$ cat config.mk
export PLATFORM = ihp-sg13g2
export DESIGN_NAME = control_sequencer
export DESIGN_NICKNAME = d
export VERILOG_FILES = /design/src/rtl/cpu_ctrl_pkg.sv /design/src/rtl/ctrl_decode.sv /design/src/rtl/control_sequencer.sv
export SDC_FILE = /design/constraint.sdc
export NUM_CORES = 1
export LEC_CHECK = 0
export ABC_AREA = 1
export BUFFER_PORTS_ARGS = -buffer_cell sg13g2_buf_2
export CAP_MARGIN = 5
export CORE_AREA = 20 20 83 86
export DETAILED_ROUTE_END_ITERATION = 10
export DIE_AREA = 0 0 103 106
export PLACE_DENSITY = 0.8
export REMOVE_ABC_BUFFERS = 1
export SLEW_MARGIN = 0
export SYNTH_ARGS = -nofsm -noshare
export SYNTH_HDL_FRONTEND = slang
export SYNTH_HIERARCHICAL = 1
export SYNTH_SLANG_ARGS = --single-unit
export TNS_END_PERCENT = 5
$ cat constraint.sdc
create_clock -name clk -period 3.1 [get_ports clk]
set_input_delay 0.31 -clock clk [delete_from_list [all_inputs] [get_ports clk]]
set_output_delay 0.31 -clock clk [all_outputs]
set_load 0.005 [all_outputs]
$ cat src/rtl/cpu_ctrl_pkg.sv
`default_nettype none
// +--------------------------------------------------------------------------+
// | Module   : cpu_ctrl_pkg                                                  |
// | Brief    : Shared encodings for the accumulator CPU control sequencer.   |
// | Revision : 1.0 - initial release                                         |
// +--------------------------------------------------------------------------+
package cpu_ctrl_pkg;

    typedef enum logic [3:0] {
        S_F1   = 4'd0,
        S_F2   = 4'd1,
        S_F3   = 4'd2,
        S_F4   = 4'd3,
        S_DEC  = 4'd4,
        S_EX1  = 4'd5,
        S_EX2  = 4'd6,
        S_EX3  = 4'd7,
        S_EX4  = 4'd8,
        S_HALT = 4'd9
    } state_t;

    // Opcode class field, opcode[5:4]
    localparam logic [1:0] c_cls_misc = 2'b00;
    localparam logic [1:0] c_cls_mvac = 2'b01;
    localparam logic [1:0] c_cls_mvr  = 2'b10;
    localparam logic [1:0] c_cls_alu  = 2'b11;

    localparam logic [5:0] c_op_nop    = 6'h00;
    localparam logic [5:0] c_op_halt   = 6'h01;
    localparam logic [5:0] c_op_ldac   = 6'h02;
    localparam logic [5:0] c_op_stac   = 6'h03;
    localparam logic [5:0] c_op_jmpnz  = 6'h04;
    localparam logic [5:0] c_op_inc_ac = 6'h08;
    localparam logic [5:0] c_op_inc_ra = 6'h09;
    localparam logic [5:0] c_op_inc_rb = 6'h0A;
    localparam logic [5:0] c_op_inc_rc = 6'h0B;

    // Decoded instruction kind
    localparam logic [3:0] c_k_nop   = 4'd0;
    localparam logic [3:0] c_k_halt  = 4'd1;
    localparam logic [3:0] c_k_ldac  = 4'd2;
    localparam logic [3:0] c_k_stac  = 4'd3;
    localparam logic [3:0] c_k_jmpnz = 4'd4;
    localparam logic [3:0] c_k_inc   = 4'd5;
    localparam logic [3:0] c_k_mvac  = 4'd6;
    localparam logic [3:0] c_k_mvr   = 4'd7;
    localparam logic [3:0] c_k_alu   = 4'd8;

    localparam logic [3:0] c_reg_max = 4'd8;

    localparam logic [3:0] c_mux_dr = 4'd0;
    localparam logic [3:0] c_mux_r1 = 4'd1;
    localparam logic [3:0] c_mux_r2 = 4'd2;
    localparam logic [3:0] c_mux_r3 = 4'd3;
    localparam logic [3:0] c_mux_ra = 4'd4;
    localparam logic [3:0] c_mux_rb = 4'd5;
    localparam logic [3:0] c_mux_rc = 4'd6;
    localparam logic [3:0] c_mux_ac = 4'd7;
    localparam logic [3:0] c_mux_pc = 4'd8;

    localparam int c_cb_pc = 9;
    localparam int c_cb_ra = 8;
    localparam int c_cb_rb = 7;
    localparam int c_cb_rc = 6;
    localparam int c_cb_r1 = 5;
    localparam int c_cb_r2 = 4;
    localparam int c_cb_r3 = 3;
    localparam int c_cb_dr = 2;
    localparam int c_cb_ar = 1;
    localparam int c_cb_ac = 0;

    localparam logic [2:0] c_alu_pass = 3'd0;
    localparam logic [2:0] c_alu_add  = 3'd1;
    localparam logic [2:0] c_alu_sub  = 3'd2;
    localparam logic [2:0] c_alu_mul  = 3'd3;
    localparam logic [2:0] c_alu_and  = 3'd4;

    // Register index (same numbering as mux_sel) to its C-bus write enable
    function automatic logic [9:0] reg_wr_en(input logic [3:0] idx);
        logic [9:0] v;
        v = '0;
        case (idx)
            c_mux_dr: v[c_cb_dr] = 1'b1;
            c_mux_r1: v[c_cb_r1] = 1'b1;
            c_mux_r2: v[c_cb_r2] = 1'b1;
            c_mux_r3: v[c_cb_r3] = 1'b1;
            c_mux_ra: v[c_cb_ra] = 1'b1;
            c_mux_rb: v[c_cb_rb] = 1'b1;
            c_mux_rc: v[c_cb_rc] = 1'b1;
            c_mux_ac: v[c_cb_ac] = 1'b1;
            c_mux_pc: v[c_cb_pc] = 1'b1;
            default:  v = '0;
        endcase
        return v;
    endfunction

    function automatic logic [3:0] alu_src_mux(input logic [1:0] src);
        case (src)
            2'd0:    return c_mux_r1;
            2'd1:    return c_mux_r2;
            2'd2:    return c_mux_r3;
            default: return c_mux_dr;
        endcase
    endfunction

endpackage
`default_nettype wire

$ cat src/rtl/ctrl_decode.sv
`default_nettype none
// +--------------------------------------------------------------------------+
// | Module   : ctrl_decode                                                   |
// | Brief    : Combinational opcode decode: kind, register/mux, ALU op, legal|
// | Revision : 1.0 - initial release                                         |
// +--------------------------------------------------------------------------+
module ctrl_decode
    import cpu_ctrl_pkg::*;
(
    input  logic [5:0] opcode,
    output logic [3:0] kind,
    output logic [3:0] reg_idx,
    output logic [1:0] inc_sel,
    output logic [2:0] alu_op,
    output logic       legal
);

    always_comb begin
        kind    = c_k_nop;
        reg_idx = opcode[3:0];
        inc_sel = opcode[1:0];
        alu_op  = c_alu_pass;
        legal   = 1'b0;
        case (opcode[5:4])
            c_cls_misc: begin
                case (opcode)
                    c_op_nop:   begin kind = c_k_nop;   legal = 1'b1; end
                    c_op_halt:  begin kind = c_k_halt;  legal = 1'b1; end
                    c_op_ldac:  begin kind = c_k_ldac;  legal = 1'b1; end
                    c_op_stac:  begin kind = c_k_stac;  legal = 1'b1; end
                    c_op_jmpnz: begin kind = c_k_jmpnz; legal = 1'b1; end
                    c_op_inc_ac, c_op_inc_ra, c_op_inc_rb, c_op_inc_rc: begin
                        kind  = c_k_inc;
                        legal = 1'b1;
                    end
                    default:    legal = 1'b0;
                endcase
            end
            c_cls_mvac: begin
                kind  = c_k_mvac;
                legal = (opcode[3:0] <= c_reg_max);
            end
            c_cls_mvr: begin
                kind  = c_k_mvr;
                legal = (opcode[3:0] <= c_reg_max);
            end
            default: begin
                // ALU ops map 0..3 onto ADD..AND; source field selects R1/R2/R3/DR
                kind    = c_k_alu;
                reg_idx = alu_src_mux(opcode[1:0]);
                alu_op  = {1'b0, opcode[3:2]} + 3'd1;
                legal   = 1'b1;
            end
        endcase
    end

endmodule
`default_nettype wire

$ cat src/rtl/control_sequencer.sv
`default_nettype none
// +--------------------------------------------------------------------------+
// | Module   : control_sequencer                                             |
// | Brief    : Fetch-decode-execute Moore controller for the 16-bit acc CPU. |
// | Revision : 1.0 - initial release                                         |
// +--------------------------------------------------------------------------+
module control_sequencer
    import cpu_ctrl_pkg::*;
(
    input  logic       clk,
    input  logic       rst,
    input  logic [5:0] opcode,
    input  logic       z_flag,
    output logic       ld_ir,
    output logic       pc_inc,
    output logic       ac_inc,
    output logic       ra_inc,
    output logic       rb_inc,
    output logic       rc_inc,
    output logic [9:0] c_bus_ctrl,
    output logic [3:0] mux_sel,
    output logic       dr_read,
    output logic       mem_write,
    output logic [2:0] alu_op,
    output logic       halted,
    output logic       illegal
);

    state_t     r_state;
    logic [5:0] r_opcode;
    logic       r_illegal;

    logic [5:0] w_dec_opcode;
    logic [3:0] w_kind;
    logic [3:0] w_reg_idx;
    logic [1:0] w_inc_sel;
    logic [2:0] w_alu_op;
    logic       w_legal;

    // DEC branches on the live IR output; execute states use the latched copy
    assign w_dec_opcode = (r_state == S_DEC) ? opcode : r_opcode;

    ctrl_decode u_decode (
        .opcode  (w_dec_opcode),
        .kind    (w_kind),
        .reg_idx (w_reg_idx),
        .inc_sel (w_inc_sel),
        .alu_op  (w_alu_op),
        .legal   (w_legal)
    );

    always_ff @(posedge clk) begin
        if (rst) begin
            r_state   <= S_F1;
            r_opcode  <= '0;
            r_illegal <= 1'b0;
        end else begin
            case (r_state)
                S_F1:  r_state <= S_F2;
                S_F2:  r_state <= S_F3;
                S_F3:  r_state <= S_F4;
                S_F4:  r_state <= S_DEC;
                S_DEC: begin
                    r_opcode <= opcode;
                    if (!w_legal) begin
                        r_state   <= S_HALT;
                        r_illegal <= 1'b1;
                    end else if (w_kind == c_k_halt) begin
                        r_state <= S_HALT;
                    end else if (w_kind == c_k_nop) begin
                        r_state <= S_F1;
                    end else begin
                        r_state <= S_EX1;
                    end
                end
                S_EX1:   r_state <= (w_kind == c_k_ldac || w_kind == c_k_stac) ? S_EX2 : S_F1;
                S_EX2:   r_state <= S_EX3;
                S_EX3:   r_state <= (w_kind == c_k_ldac) ? S_EX4 : S_F1;
                S_EX4:   r_state <= S_F1;
                S_HALT:  r_state <= S_HALT;
                default: r_state <= S_HALT;
            endcase
        end
    end

    // rst masks every output, so the cycle in which reset is sampled issues nothing
    always_comb begin
        ld_ir      = 1'b0;
        pc_inc     = 1'b0;
        ac_inc     = 1'b0;
        ra_inc     = 1'b0;
        rb_inc     = 1'b0;
        rc_inc     = 1'b0;
        c_bus_ctrl = '0;
        mux_sel    = c_mux_dr;
        dr_read    = 1'b0;
        mem_write  = 1'b0;
        alu_op     = c_alu_pass;
        halted     = 1'b0;
        illegal    = 1'b0;
        if (!rst) begin
            illegal = r_illegal;
            case (r_state)
                S_F1: begin
                    mux_sel            = c_mux_pc;
                    c_bus_ctrl[c_cb_ar] = 1'b1;
                end
                S_F3: dr_read = 1'b1;
                S_F4: begin
                    ld_ir  = 1'b1;
                    pc_inc = 1'b1;
                end
                S_EX1: begin
                    case (w_kind)
                        c_k_mvac: begin
                            mux_sel             = w_reg_idx;
                            c_bus_ctrl[c_cb_ac] = 1'b1;
                        end
                        c_k_mvr: begin
                            mux_sel    = c_mux_ac;
                            c_bus_ctrl = reg_wr_en(w_reg_idx);
                        end
                        c_k_alu: begin
                            mux_sel             = w_reg_idx;
                            alu_op              = w_alu_op;
                            c_bus_ctrl[c_cb_ac] = 1'b1;
                        end
                        c_k_inc: begin
                            case (w_inc_sel)
                                2'd0:    ac_inc = 1'b1;
                                2'd1:    ra_inc = 1'b1;
                                2'd2:    rb_inc = 1'b1;
                                default: rc_inc = 1'b1;
                            endcase
                        end
                        c_k_jmpnz: begin
                            mux_sel             = c_mux_r1;
                            c_bus_ctrl[c_cb_pc] = !z_flag;
                        end
                        c_k_ldac, c_k_stac: begin
                            mux_sel             = c_mux_ra;
                            c_bus_ctrl[c_cb_ar] = 1'b1;
                        end
                        default: ;
                    endcase
                end
                S_EX2: begin
                    if (w_kind == c_k_stac) begin
                        mux_sel             = c_mux_ac;
                        c_bus_ctrl[c_cb_dr] = 1'b1;
                    end
                end
                S_EX3: begin
                    dr_read   = (w_kind == c_k_ldac);
                    mem_write = (w_kind == c_k_stac);
                end
                S_EX4: begin
                    mux_sel             = c_mux_dr;
                    c_bus_ctrl[c_cb_ac] = 1'b1;
                end
                S_HALT:  halted = 1'b1;
                default: ;
            endcase
        end
    end

endmodule
`default_nettype wire

==> results of run 1 <==
[power breakdown]
group / switching [uW] / internal, uW
registers: 4.10 / 200
clock network: 28.2 / 20.3
logic: 68.7 / 36.9
[critical path, stage by stage, from the launching register on]
cell      delay, ps
dfrbpq_1        240
nor2_2           70
inv_1            80
nor2_2           90
inv_2            70
buf_1           130
o21ai_1         130
inv_1           110
inv_1           120
a21oi_1          90
o21ai_1         240
nand2_1         150
nor2_2          130
nand3_1         190
nor2_1          100
nand2_1          70
nand2_1          40
buf_2            80
[routing by layer]
metal   GRT usage  wire [um]  vias up
Metal5          0          0        -
Metal4          0         61        0
Metal3     0.0994       2110       23
Metal2      0.149       2340      585
Metal1          -          -      760
[cells in the final DEF (no fill, tap or decap), drive strengths merged]
master and count:
nor4 5, and2 1, nand2 36, nor2b 3, xnor2 3, nand4 3
nand2b 12, nand3 14, a21oi 13, nor2 46, inv 36, dfrbpq 11
tiehi 11, nand3b 1, buf 44, nor3 12, o21ai 10
[registers in the layout (all words and copies together) (netlist names)]
| signal | flops |
|---|---|
| r_illegal | 1 |
| r_opcode | 6 |
| r_state | 4 |
[kinds of logic (layout without fill, tap and decap cells)]
group / count (synthesis) / in the layout / synth area share
buf+inv: 42 / 80 / 0.127
flops: 11 / 11 / 0.245
xor+xnor: 3 / 3 / 0.0198
compound gates: 23 / 23 / 0.0948
other cells: 1 / 11 / 0.00330
simple gates: 133 / 133 / 0.510
[worst max-delay path by stage]
stage / slack, ps / end / startpoint / depth (start not counted)
after global routing: 190 / c_bus_ctrl[0] / r_state[0]$_SDFF_PP0_ / 17
after floorplan: 1200 / c_bus_ctrl[2] / r_state[0]$_SDFF_PP0_ / 15
after CTS: 510 / c_bus_ctrl[2] / r_state[0]$_SDFF_PP0_ / 17
after detailed placement: 720 / c_bus_ctrl[2] / r_state[0]$_SDFF_PP0_ / 17
final: 520 / c_bus_ctrl[2] / r_state[0]$_SDFF_PP0_ / 17
after global placement: 780 / c_bus_ctrl[4] / r_state[0]$_SDFF_PP0_ / 15
[per-stage QoR]
stage | instances | setup WS [ps] | hold WS (ps)
CTS | 261 | 509 | 307
finish | 261 | 515 | 309
floorplan | 216 | 1200 | 271
global placement | 257 | 784 | 291
detailed placement | 257 | 716 | 293
global route | 261 | 186 | 302
[layout make-up]
class,instances,share of cell area
clock buffer,3,0.0105
multi-input combinational,159,0.531
timing repair buffer,41,0.139
sequential,11,0.208
tie,11,0.0308
inverter,35,0.0784
clock inverter,1,0.00210
==> results.md, run 1 <==
* Initial antenna violation count at 0
* Vias in the first global route at roughly 1.4k
* Final Cell Area at around 0.0026 mm2
* Run status: complete, no violations
* DP HPWL at just under 4000 um
* CTS clk-pin slew, worst paths at around 60 ps
* Cell Area, Synth at 0.00220 mm2
* Largest cells by area after synthesis: dfrbpq_1, nor2_1, nand2_1
* Residual DRC at 0
* Power Density at about 140 mW/mm2
* Well Taps at 0
* Yosys reg bits at 11
* Hold Path Depth at 2
* Static leakage at 0.0804 uW
* Final antenna-violating net count at 0
* Routed WL per cell at 17.3 um
* Fillcell total at roughly 230
* Layout cell share with drive strength beyond 1 at 0.199
* Post-synthesis sequential area ratio at 0.245
* CTS Hold Bufs at 0
* Achievable Freq at slightly below 0.4 GHz
* Slew HR at 0.892
* Crit Path Category: reg2out
* Resized cells post-CTS at 0
* Die W at between 100 and 150 um
* Core Footprint at approximately 0.0038 mm2
* Setup bufs post-CTS at 0
* Most used DFF post-synth: dfrbpq_1
* Count of pins over their slew limit at 0
* Minimum clock period at ~2600 ps
* CTS tree: done
* Vias/cell at ~5.2
* Critical Path RT at 2790 ps
* Rows at 16
* Share of the synthesized area in the top cell type at 0.245
* All-layer global routing usage at 0.0603
* Clock Sinks at 11
* Register area at approximately 540 um2
* Tot Pwr at 358 uW
* CP endpoint kind: output port
* Hold Crit Start: r_illegal$_SDFFE_PP0P_
* RSZ-0062 raised after global routing: no
* RR Startpoint: r_state[0]$_SDFF_PP0_
* CP Max Fanout at 7
* Part of the cycle the worst path needs at 0.834
* Syn-to-layout area delta at 17.7%
* CTS Buf Count at 3
* H-tree levels at 1
* Worst reg2reg endpoint: r_state[2]$_SDFF_PP0_
* Clock skew at about 0.34 ps
* Syn. warnings at 4
* # nets final at 271
* Largest net degree at the start of global routing at 9
* Root buf cell: buf_2
* Cell taking the most area after synthesis: dfrbpq_1
* Antenna Diode Count at 0
* Worst-Skew Late Latency at approximately 160 ps
* CTS Buffer Depth at 2
* Setup_tns at 0 ps
* WP data arrival at about 2300 ps
* Max-fanout violation count at 0
* PortBufs at 35
* Syn_area_per_cell at roughly 10 um2
* Die Ht at approximately 110 um
* Worst Tran Pin Value at 272 ps
* R2R depth at 16
* Multi-input gate area at between 0.001 and 0.0015 mm2
* Final setup fails at 0
* Drt pass-1 iters at 4
* Synth cell types at 25
* Post-place instance area at between 0.002 and 0.003 mm2
* GP Congestion at about 0.54
* Final Hold Vio Count at 0
* Reg2Reg Setup Slack at between 1000 and 1500 ps
* Hold WC Path Type: reg2reg
* Routed WL at ~4500 um
* Startpoint types: register
* Most frequent cell after synthesis: nor2_1
* Max Cap Violations at 0
* Die area at between 0.01 and 0.015 mm2
* Core Util, Final at 0.687
* Total gr overflow at 0
* Worst IR Drop VDD at 1.71 mV
* Drt first-iter violations at 44
* Vias at roughly 1.4k
* # IOs at 36
* Starting Density at 0.583
* First-pass GRT wire length at 7630 um
* Worst Hold Endpoint: r_illegal$_SDFFE_PP0P_
* Syn Inst Count at around 210
* Post-synth top cells: nor2_1, inv_1, nand2_1, nand3_1, a21oi_1
Note: power is estimated with default switching activity, not from simulation.
==> inputs of run 2 (changes only) <==
Settings changed: CORE_AREA 20 20 83 86 to unset, CORE_MARGIN set to 20, CORE_UTILIZATION set to 55, DIE_AREA 0 0 103 106 to unset, PLACE_DENSITY 0.8 to 0.79.
Clock period 3.1 ns to 2.54 ns, I/O delays scaled along.
==> results.md, run 2 (synthesis gave the netlist of run 1 again) <==
* Run status: complete, no violations
* Clock skew at approximately 4.1 ps
* Well Taps at 0
* Die W at around 100 um
* Slew HR at 0.891
* H-tree levels at 1
* Die Ht at 103 um
* Power Density at 168 mW/mm2
* WP data arrival at 2120 ps
* Cell Int Power at between 300 and 400 uW
* CTS Buffer Depth at 2
* PortBufs at 35
* Vias in the first global route at roughly 1.3k
* Worst Hold Endpoint: r_state[0]$_SDFF_PP0_
* Layout cell share with drive strength beyond 1 at 0.243
* Worst-Skew Late Latency at about 160 ps
* All-layer global routing usage at 0.0596
* CTS clk-pin slew, worst paths at approximately 60 ps
* Achievable Freq at between 0.4 and 0.5 GHz
* CTS tree: done
* Slowest cell delay on critical path at approximately 240 ps
* Routed WL per cell at 17.2 um
* Largest net degree at the start of global routing at 9
* Residual DRC at 0
* Final setup fails at 0
* Largest regs: r_opcode x6, r_state x4, r_illegal x1
* Syn-to-layout area delta at 21.1%
* Final antenna-violating net count at 0
* Die area at ~0.011 mm2
* Count of pins over their slew limit at 0
* Seq pwr share at 0.558
* Minimum clock period at between 2000 and 2500 ps
* Starting Density at 0.579
* Metal4 WL at 109 um
* Clock Sinks at 11
* Slowest stage cell, crit path: dfrbpq_1
* Initial antenna violation count at 0
* CTS Buf Count at 3
* Rows at 16
* Core Footprint at between 0.003 and 0.004 mm2
* Worst IR Drop VDD at approximately 2.0 mV
* Worst reg2reg endpoint: r_state[2]$_SDFF_PP0_
* Max FFs per register at 6
* Vias at roughly 1.4k
* # nets final at 277
* First-pass GRT wire length at ~7300 um
* Hold Path Depth at 2
* Worst Tran Pin Value at ~270 ps
* Hold WC Path Type: in2reg
* Startpoint types: register
* DP HPWL at ~3800 um
* R2R depth at 15
* Setup_tns at 0 ps
* Comb power frac at 0.310
* Root buf cell: buf_2
* Part of the cycle the worst path needs at 0.934
* Max-fanout violation count at 0
* P_sw at ~130 uW
* Drt pass-1 iters at 4
* Vias/cell at approximately 5.2
* Critical Path RT at between 2000 and 2500 ps
* Max Cap Violations at 0
* Static leakage at roughly 0.078 uW
* Total gr overflow at 0
* RR Startpoint: r_state[2]$_SDFF_PP0_
* Hold Crit Start: rst
* Reg2Reg Setup Slack at roughly 600 ps
* Drt first-iter violations at 74
* Final Hold Vio Count at 0
* Core Util, Final at 0.701
* Most common cell on crit path: nor2_2
* CP Max Fanout at 8
* Antenna Diode Count at 0
* GP Congestion at between 0.5 and 0.6
* # IOs at 36
* Routed WL at 4600 um
* Clock power frac at 0.132
* Commonest non-fill, non-tap cells in the layout: nor2_1, buf_2, inv_1, nand2_1, nand3_1
* Net Sw Frac at 0.287
* Wl on Metal2 at between 2000 and 2500 um
* Crit Path Category: reg2out
* Crit path cell chain: nand2_2 -> nor2_2 -> inv_2 -> buf_2 -> o21ai_1 -> inv_1 -> nor2_2 -> nand2_1 -> o21ai_1 -> nand2_2 -> nor2_2 -> nand3_1 -> buf_1 -> nor4_1 -> buf_2
* Largest reg by FF count: r_opcode
* Commonest non-fill, non-tap cell in the layout: nor2_1
* CP endpoint kind: output port
* Routed wl Metal3 at around 2100 um
-- run 2: cell types whose count changed in the layout (fill, tap and decap cells not counted), moves of 3 or more --
cell	change
dfrbpq_1	-3
nand2_2	+3
inv_2	+5
buf_1	+5
inv_1	-5
dfrbpq_2	+3
nand2_1	-3
-- run 2: layer usage --
| layer | track usage | vias to the layer above | share of wire |
|---|---|---|---|
| Metal1 | - | 771 | - |
| Metal2 | 0.149 | 605 | 0.52 |
| Metal3 | 0.0967 | 23 | 0.46 |
| Metal4 | 0 | 0 | 0.024 |
| Metal5 | 0 | - | 0 |
-- run 2: how the worst max path moves through the flow --
stage	start	to	slack (ps)	depth (start not counted)
floorplan	r_state[0]$_SDFF_PP0_	c_bus_ctrl[2]	690	15
global placement	r_state[0]$_SDFF_PP0_	c_bus_ctrl[2]	210	17
detailed placement	r_state[0]$_SDFF_PP0_	c_bus_ctrl[4]	270	15
CTS	r_state[0]$_SDFF_PP0_	c_bus_ctrl[2]	70	17
global route	r_state[1]$_SDFF_PP0_	c_bus_ctrl[4]	-30	16
finish	r_state[2]$_SDFF_PP0_	c_bus_ctrl[4]	170	15
-- run 2: metrics by stage --
step	hold slack (ps)	std cells	power, uW	cell area [um2]	worst slack, ps
after floorplan	271	216	349	2200	693
after global placement	290	256	382	2550	213
after detailed placement	297	256	381	2550	268
after CTS	264	260	438	2580	68.1
after global routing	257	267	475	2670	-32.0
final	266	267	449	2670	168
-- run 2: critical path: cells and delay by family (launching register included) --
kind            cells  cell delay, ps
flops               1             240
compound gates      2             340
buf+inv             5             510
simple gates        8             870
-- run 2: what timing repair did --
item | in CTS | in global routing
hold buffers | 0 | 0
gates resized for setup | 0 | 13
setup buffers | 0 | 7
endpoints found under the hold margin | 0 | 0
setup endpoints to repair | 0 | 19
-- run 2: layout make-up --
| class | count | area, um2 |
|---|---|---|
| Timing Repair Buffer | 47 | 406 |
| Sequential cell | 11 | 544 |
| Fill cell | 229 | 1140 |
| Clock inverter | 1 | 5.44 |
| Tie cell | 11 | 79.8 |
| Inverter | 35 | 212 |
| Multi-Input combinational cell | 159 | 1390 |
| Clock buffer | 3 | 27.2 |
-- run 2: power groups by stage --
stage                     Sequential (uW)  Clock (uW)  Combinational [uW]
after floorplan                       253           0                96.0
after global placement                253           0                 128
after detailed placement              254           0                 127
after CTS                             249        61.3                 127
after global routing                  251        67.7                 157
final                                 251        59.4                 139
==> inputs of run 3 (changes only) <==
--- a/config.mk
+++ b/config.mk
@@ -8,8 +8,8 @@
 export ABC_AREA = 1
-export BUFFER_PORTS_ARGS = -buffer_cell sg13g2_buf_2
 export CAP_MARGIN = 5
-export CORE_MARGIN = 20
-export CORE_UTILIZATION = 55
+export CORE_AREA = 20 20 83 86
 export DETAILED_ROUTE_END_ITERATION = 10
-export PLACE_DENSITY = 0.79
+export DIE_AREA = 0 0 103 106
+export DONT_BUFFER_PORTS = 1
+export PLACE_DENSITY = 0.73
 export REMOVE_ABC_BUFFERS = 1
--- a/constraint.sdc
+++ b/constraint.sdc
@@ -3,2 +3,2 @@
 set_output_delay 0.254 -clock clk [all_outputs]
-set_load 0.005 [all_outputs]
+set_load 0.02 [all_outputs]
==> results.md, run 3 (synthesis gave the netlist of run 1 again) <==
* Run status: complete, no violations
* Multi-input gate area at 0.00142 mm2
* All-layer global routing usage at 0.0613
* Hold Path Depth at 1
* WP data arrival at approximately 2100 ps
* CTS Hold Bufs at 0
* Critical Path RT at ~2300 ps
* CTS Buf Count at 3
* Largest regs: r_opcode x6, r_state x4, r_illegal x1
* Total gr overflow at 0
* Crit Path Category: reg2out
* Max Cap Violations at 0
* Placed Cells at around 230
* Worst reg2reg endpoint: r_state[2]$_SDFF_PP0_
* Routed WL at ~4600 um
* CTS tree: done
* Worst-Skew Late Latency at 170 ps
* Initial antenna violation count at 0
* # nets final at about 250
* Starting Density at 0.583
* Count of pins over their slew limit at 0
* CP endpoint kind: output port
* Hold WC Path Type: in2reg
* DP HPWL at between 3000 and 4000 um
* Reg2Reg Setup Slack at about 730 ps
* RR Startpoint: r_state[2]$_SDFF_PP0_
* Residual DRC at 0
* Core Footprint at 0.00377 mm2
* Minimum clock period at about 2400 ps
* Crit path from: r_state[2]$_SDFF_PP0_
* Final antenna-violating net count at 0
* Rows at 16
* Largest net degree at the start of global routing at 20
* R2R depth at 15
* Clock Sinks at 11
* Well Taps at 0
* Part of the cycle the worst path needs at 0.925
* Largest reg by FF count: r_opcode
* Worst IR Drop VDD at just under 2 mV
* Static leakage at between 0.08 and 0.09 uW
* Routed WL per cell at 19.4 um
* Final Hold Vio Count at 0
* Die area at between 0.01 and 0.015 mm2
* Commonest non-fill, non-tap cells in the layout: nor2_1, inv_1, nand2_1, nand3_1, nand2b_1
* Achievable Freq at about 0.43 GHz
* H-tree levels at 1
* Max-fanout violation count at 0
* CTS clk-pin slew, worst paths at 60 ps
* Final cell count without fillers at about 240
* Die Ht at between 100 and 150 um
* GP Congestion at 0.533
* Worst Hold Endpoint: r_opcode[1]$_SDFF_PP0_
* Setup_tns at 0 ps
* Max FFs per register at 6
* Vias/cell at approximately 5.7
* Slew HR at 0.857
* Antenna Diode Count at 0
* Worst Tran Pin Value at 358 ps
* # IOs at 36
* Vias at roughly 1.4k
* Layout cell share with drive strength beyond 1 at 0.173
* CP Max Fanout at 8
* Root buf cell: buf_2
* First-pass GRT wire length at about 7500 um
* Drt first-iter violations at 74
* Fin Hold WS at 136 ps
* Syn-to-layout area delta at 10.6%
* Commonest non-fill, non-tap cell in the layout: nor2_1
* Register area at 544 um2
* Final setup fails at 0
* Vias in the first global route at ~1.3k
* Drt pass-1 iters at 4
* Power Density at roughly 180 mW/mm2
* Startpoint types: register
* Clock skew at approximately 5.4 ps
* Hold Crit Start: rst
* Die W at a little over 100 um
* Fillcell total at between 200 and 250
* CTS Buffer Depth at 2
* PortBufs at 0
==> run 3: repair_timing <==
item,4_1_cts,5_1_grt
gates resized for setup,1,22
pin swaps,1,8
endpoints found under the setup margin,2,20
setup buffers,1,4
==> run 3: worst max path at each step <==
stage	end	slack, ps	depth (start not counted)
6_report	c_bus_ctrl[9]	190	15
2_1_floorplan	c_bus_ctrl[4]	530	13
5_1_grt	c_bus_ctrl[9]	-5	16
3_3_place_gp	c_bus_ctrl[4]	270	15
3_5_place_dp	c_bus_ctrl[4]	130	15
4_1_cts	c_bus_ctrl[3]	30	16
==> run 3: worst max-delay path, cell delays in order (launching register included) <==
cell	delay, ps
dfrbpq_1	260
nand2_2	110
nor2_2	100
inv_2	70
buf_4	100
nand2b_1	40
o21ai_1	60
inv_1	80
nand2_2	120
inv_4	40
buf_1	150
nand2_1	90
xnor2_1	210
nor2_1	160
nand4_1	190
a21oi_2	150
==> run 3: metal layers <==
metal | GRT usage | wire, um | vias up
Metal2 | 0.156 | 2230 | 586
Metal1 | - | - | 713
Metal4 | 0.00230 | 266 | 0
Metal5 | 0 | 0 | -
Metal3 | 0.0961 | 2100 | 52
==> run 3: cell type report <==
| cell class | instances | share of cell area |
|---|---|---|
| clock buffer | 3 | 0.0112 |
| clock inverter | 1 | 0.00224 |
| inverter | 35 | 0.0864 |
| multi-input combinational | 159 | 0.583 |
| sequential | 11 | 0.224 |
| tie | 11 | 0.0328 |
| timing repair buffer | 17 | 0.0604 |
==> run 3: metrics by stage <==
stage / utilization / instance area [um2] / setup slack (ps) / power [uW]
2_1_floorplan: - / 2200 / 526 / 352
4_1_cts: 0.618 / 2330 / 33.9 / 433
6_report: 0.645 / 2430 / 190 / 443
5_1_grt: 0.645 / 2430 / -5.13 / 471
3_3_place_gp: 0.605 / 2280 / 270 / 372
3_5_place_dp: 0.605 / 2280 / 130 / 374
==> run 3: report_power, final <==
part	switching (uW)	internal, uW
Combinational	88.0	44.3
Clock	35.2	24.8
Sequential	5.26	245
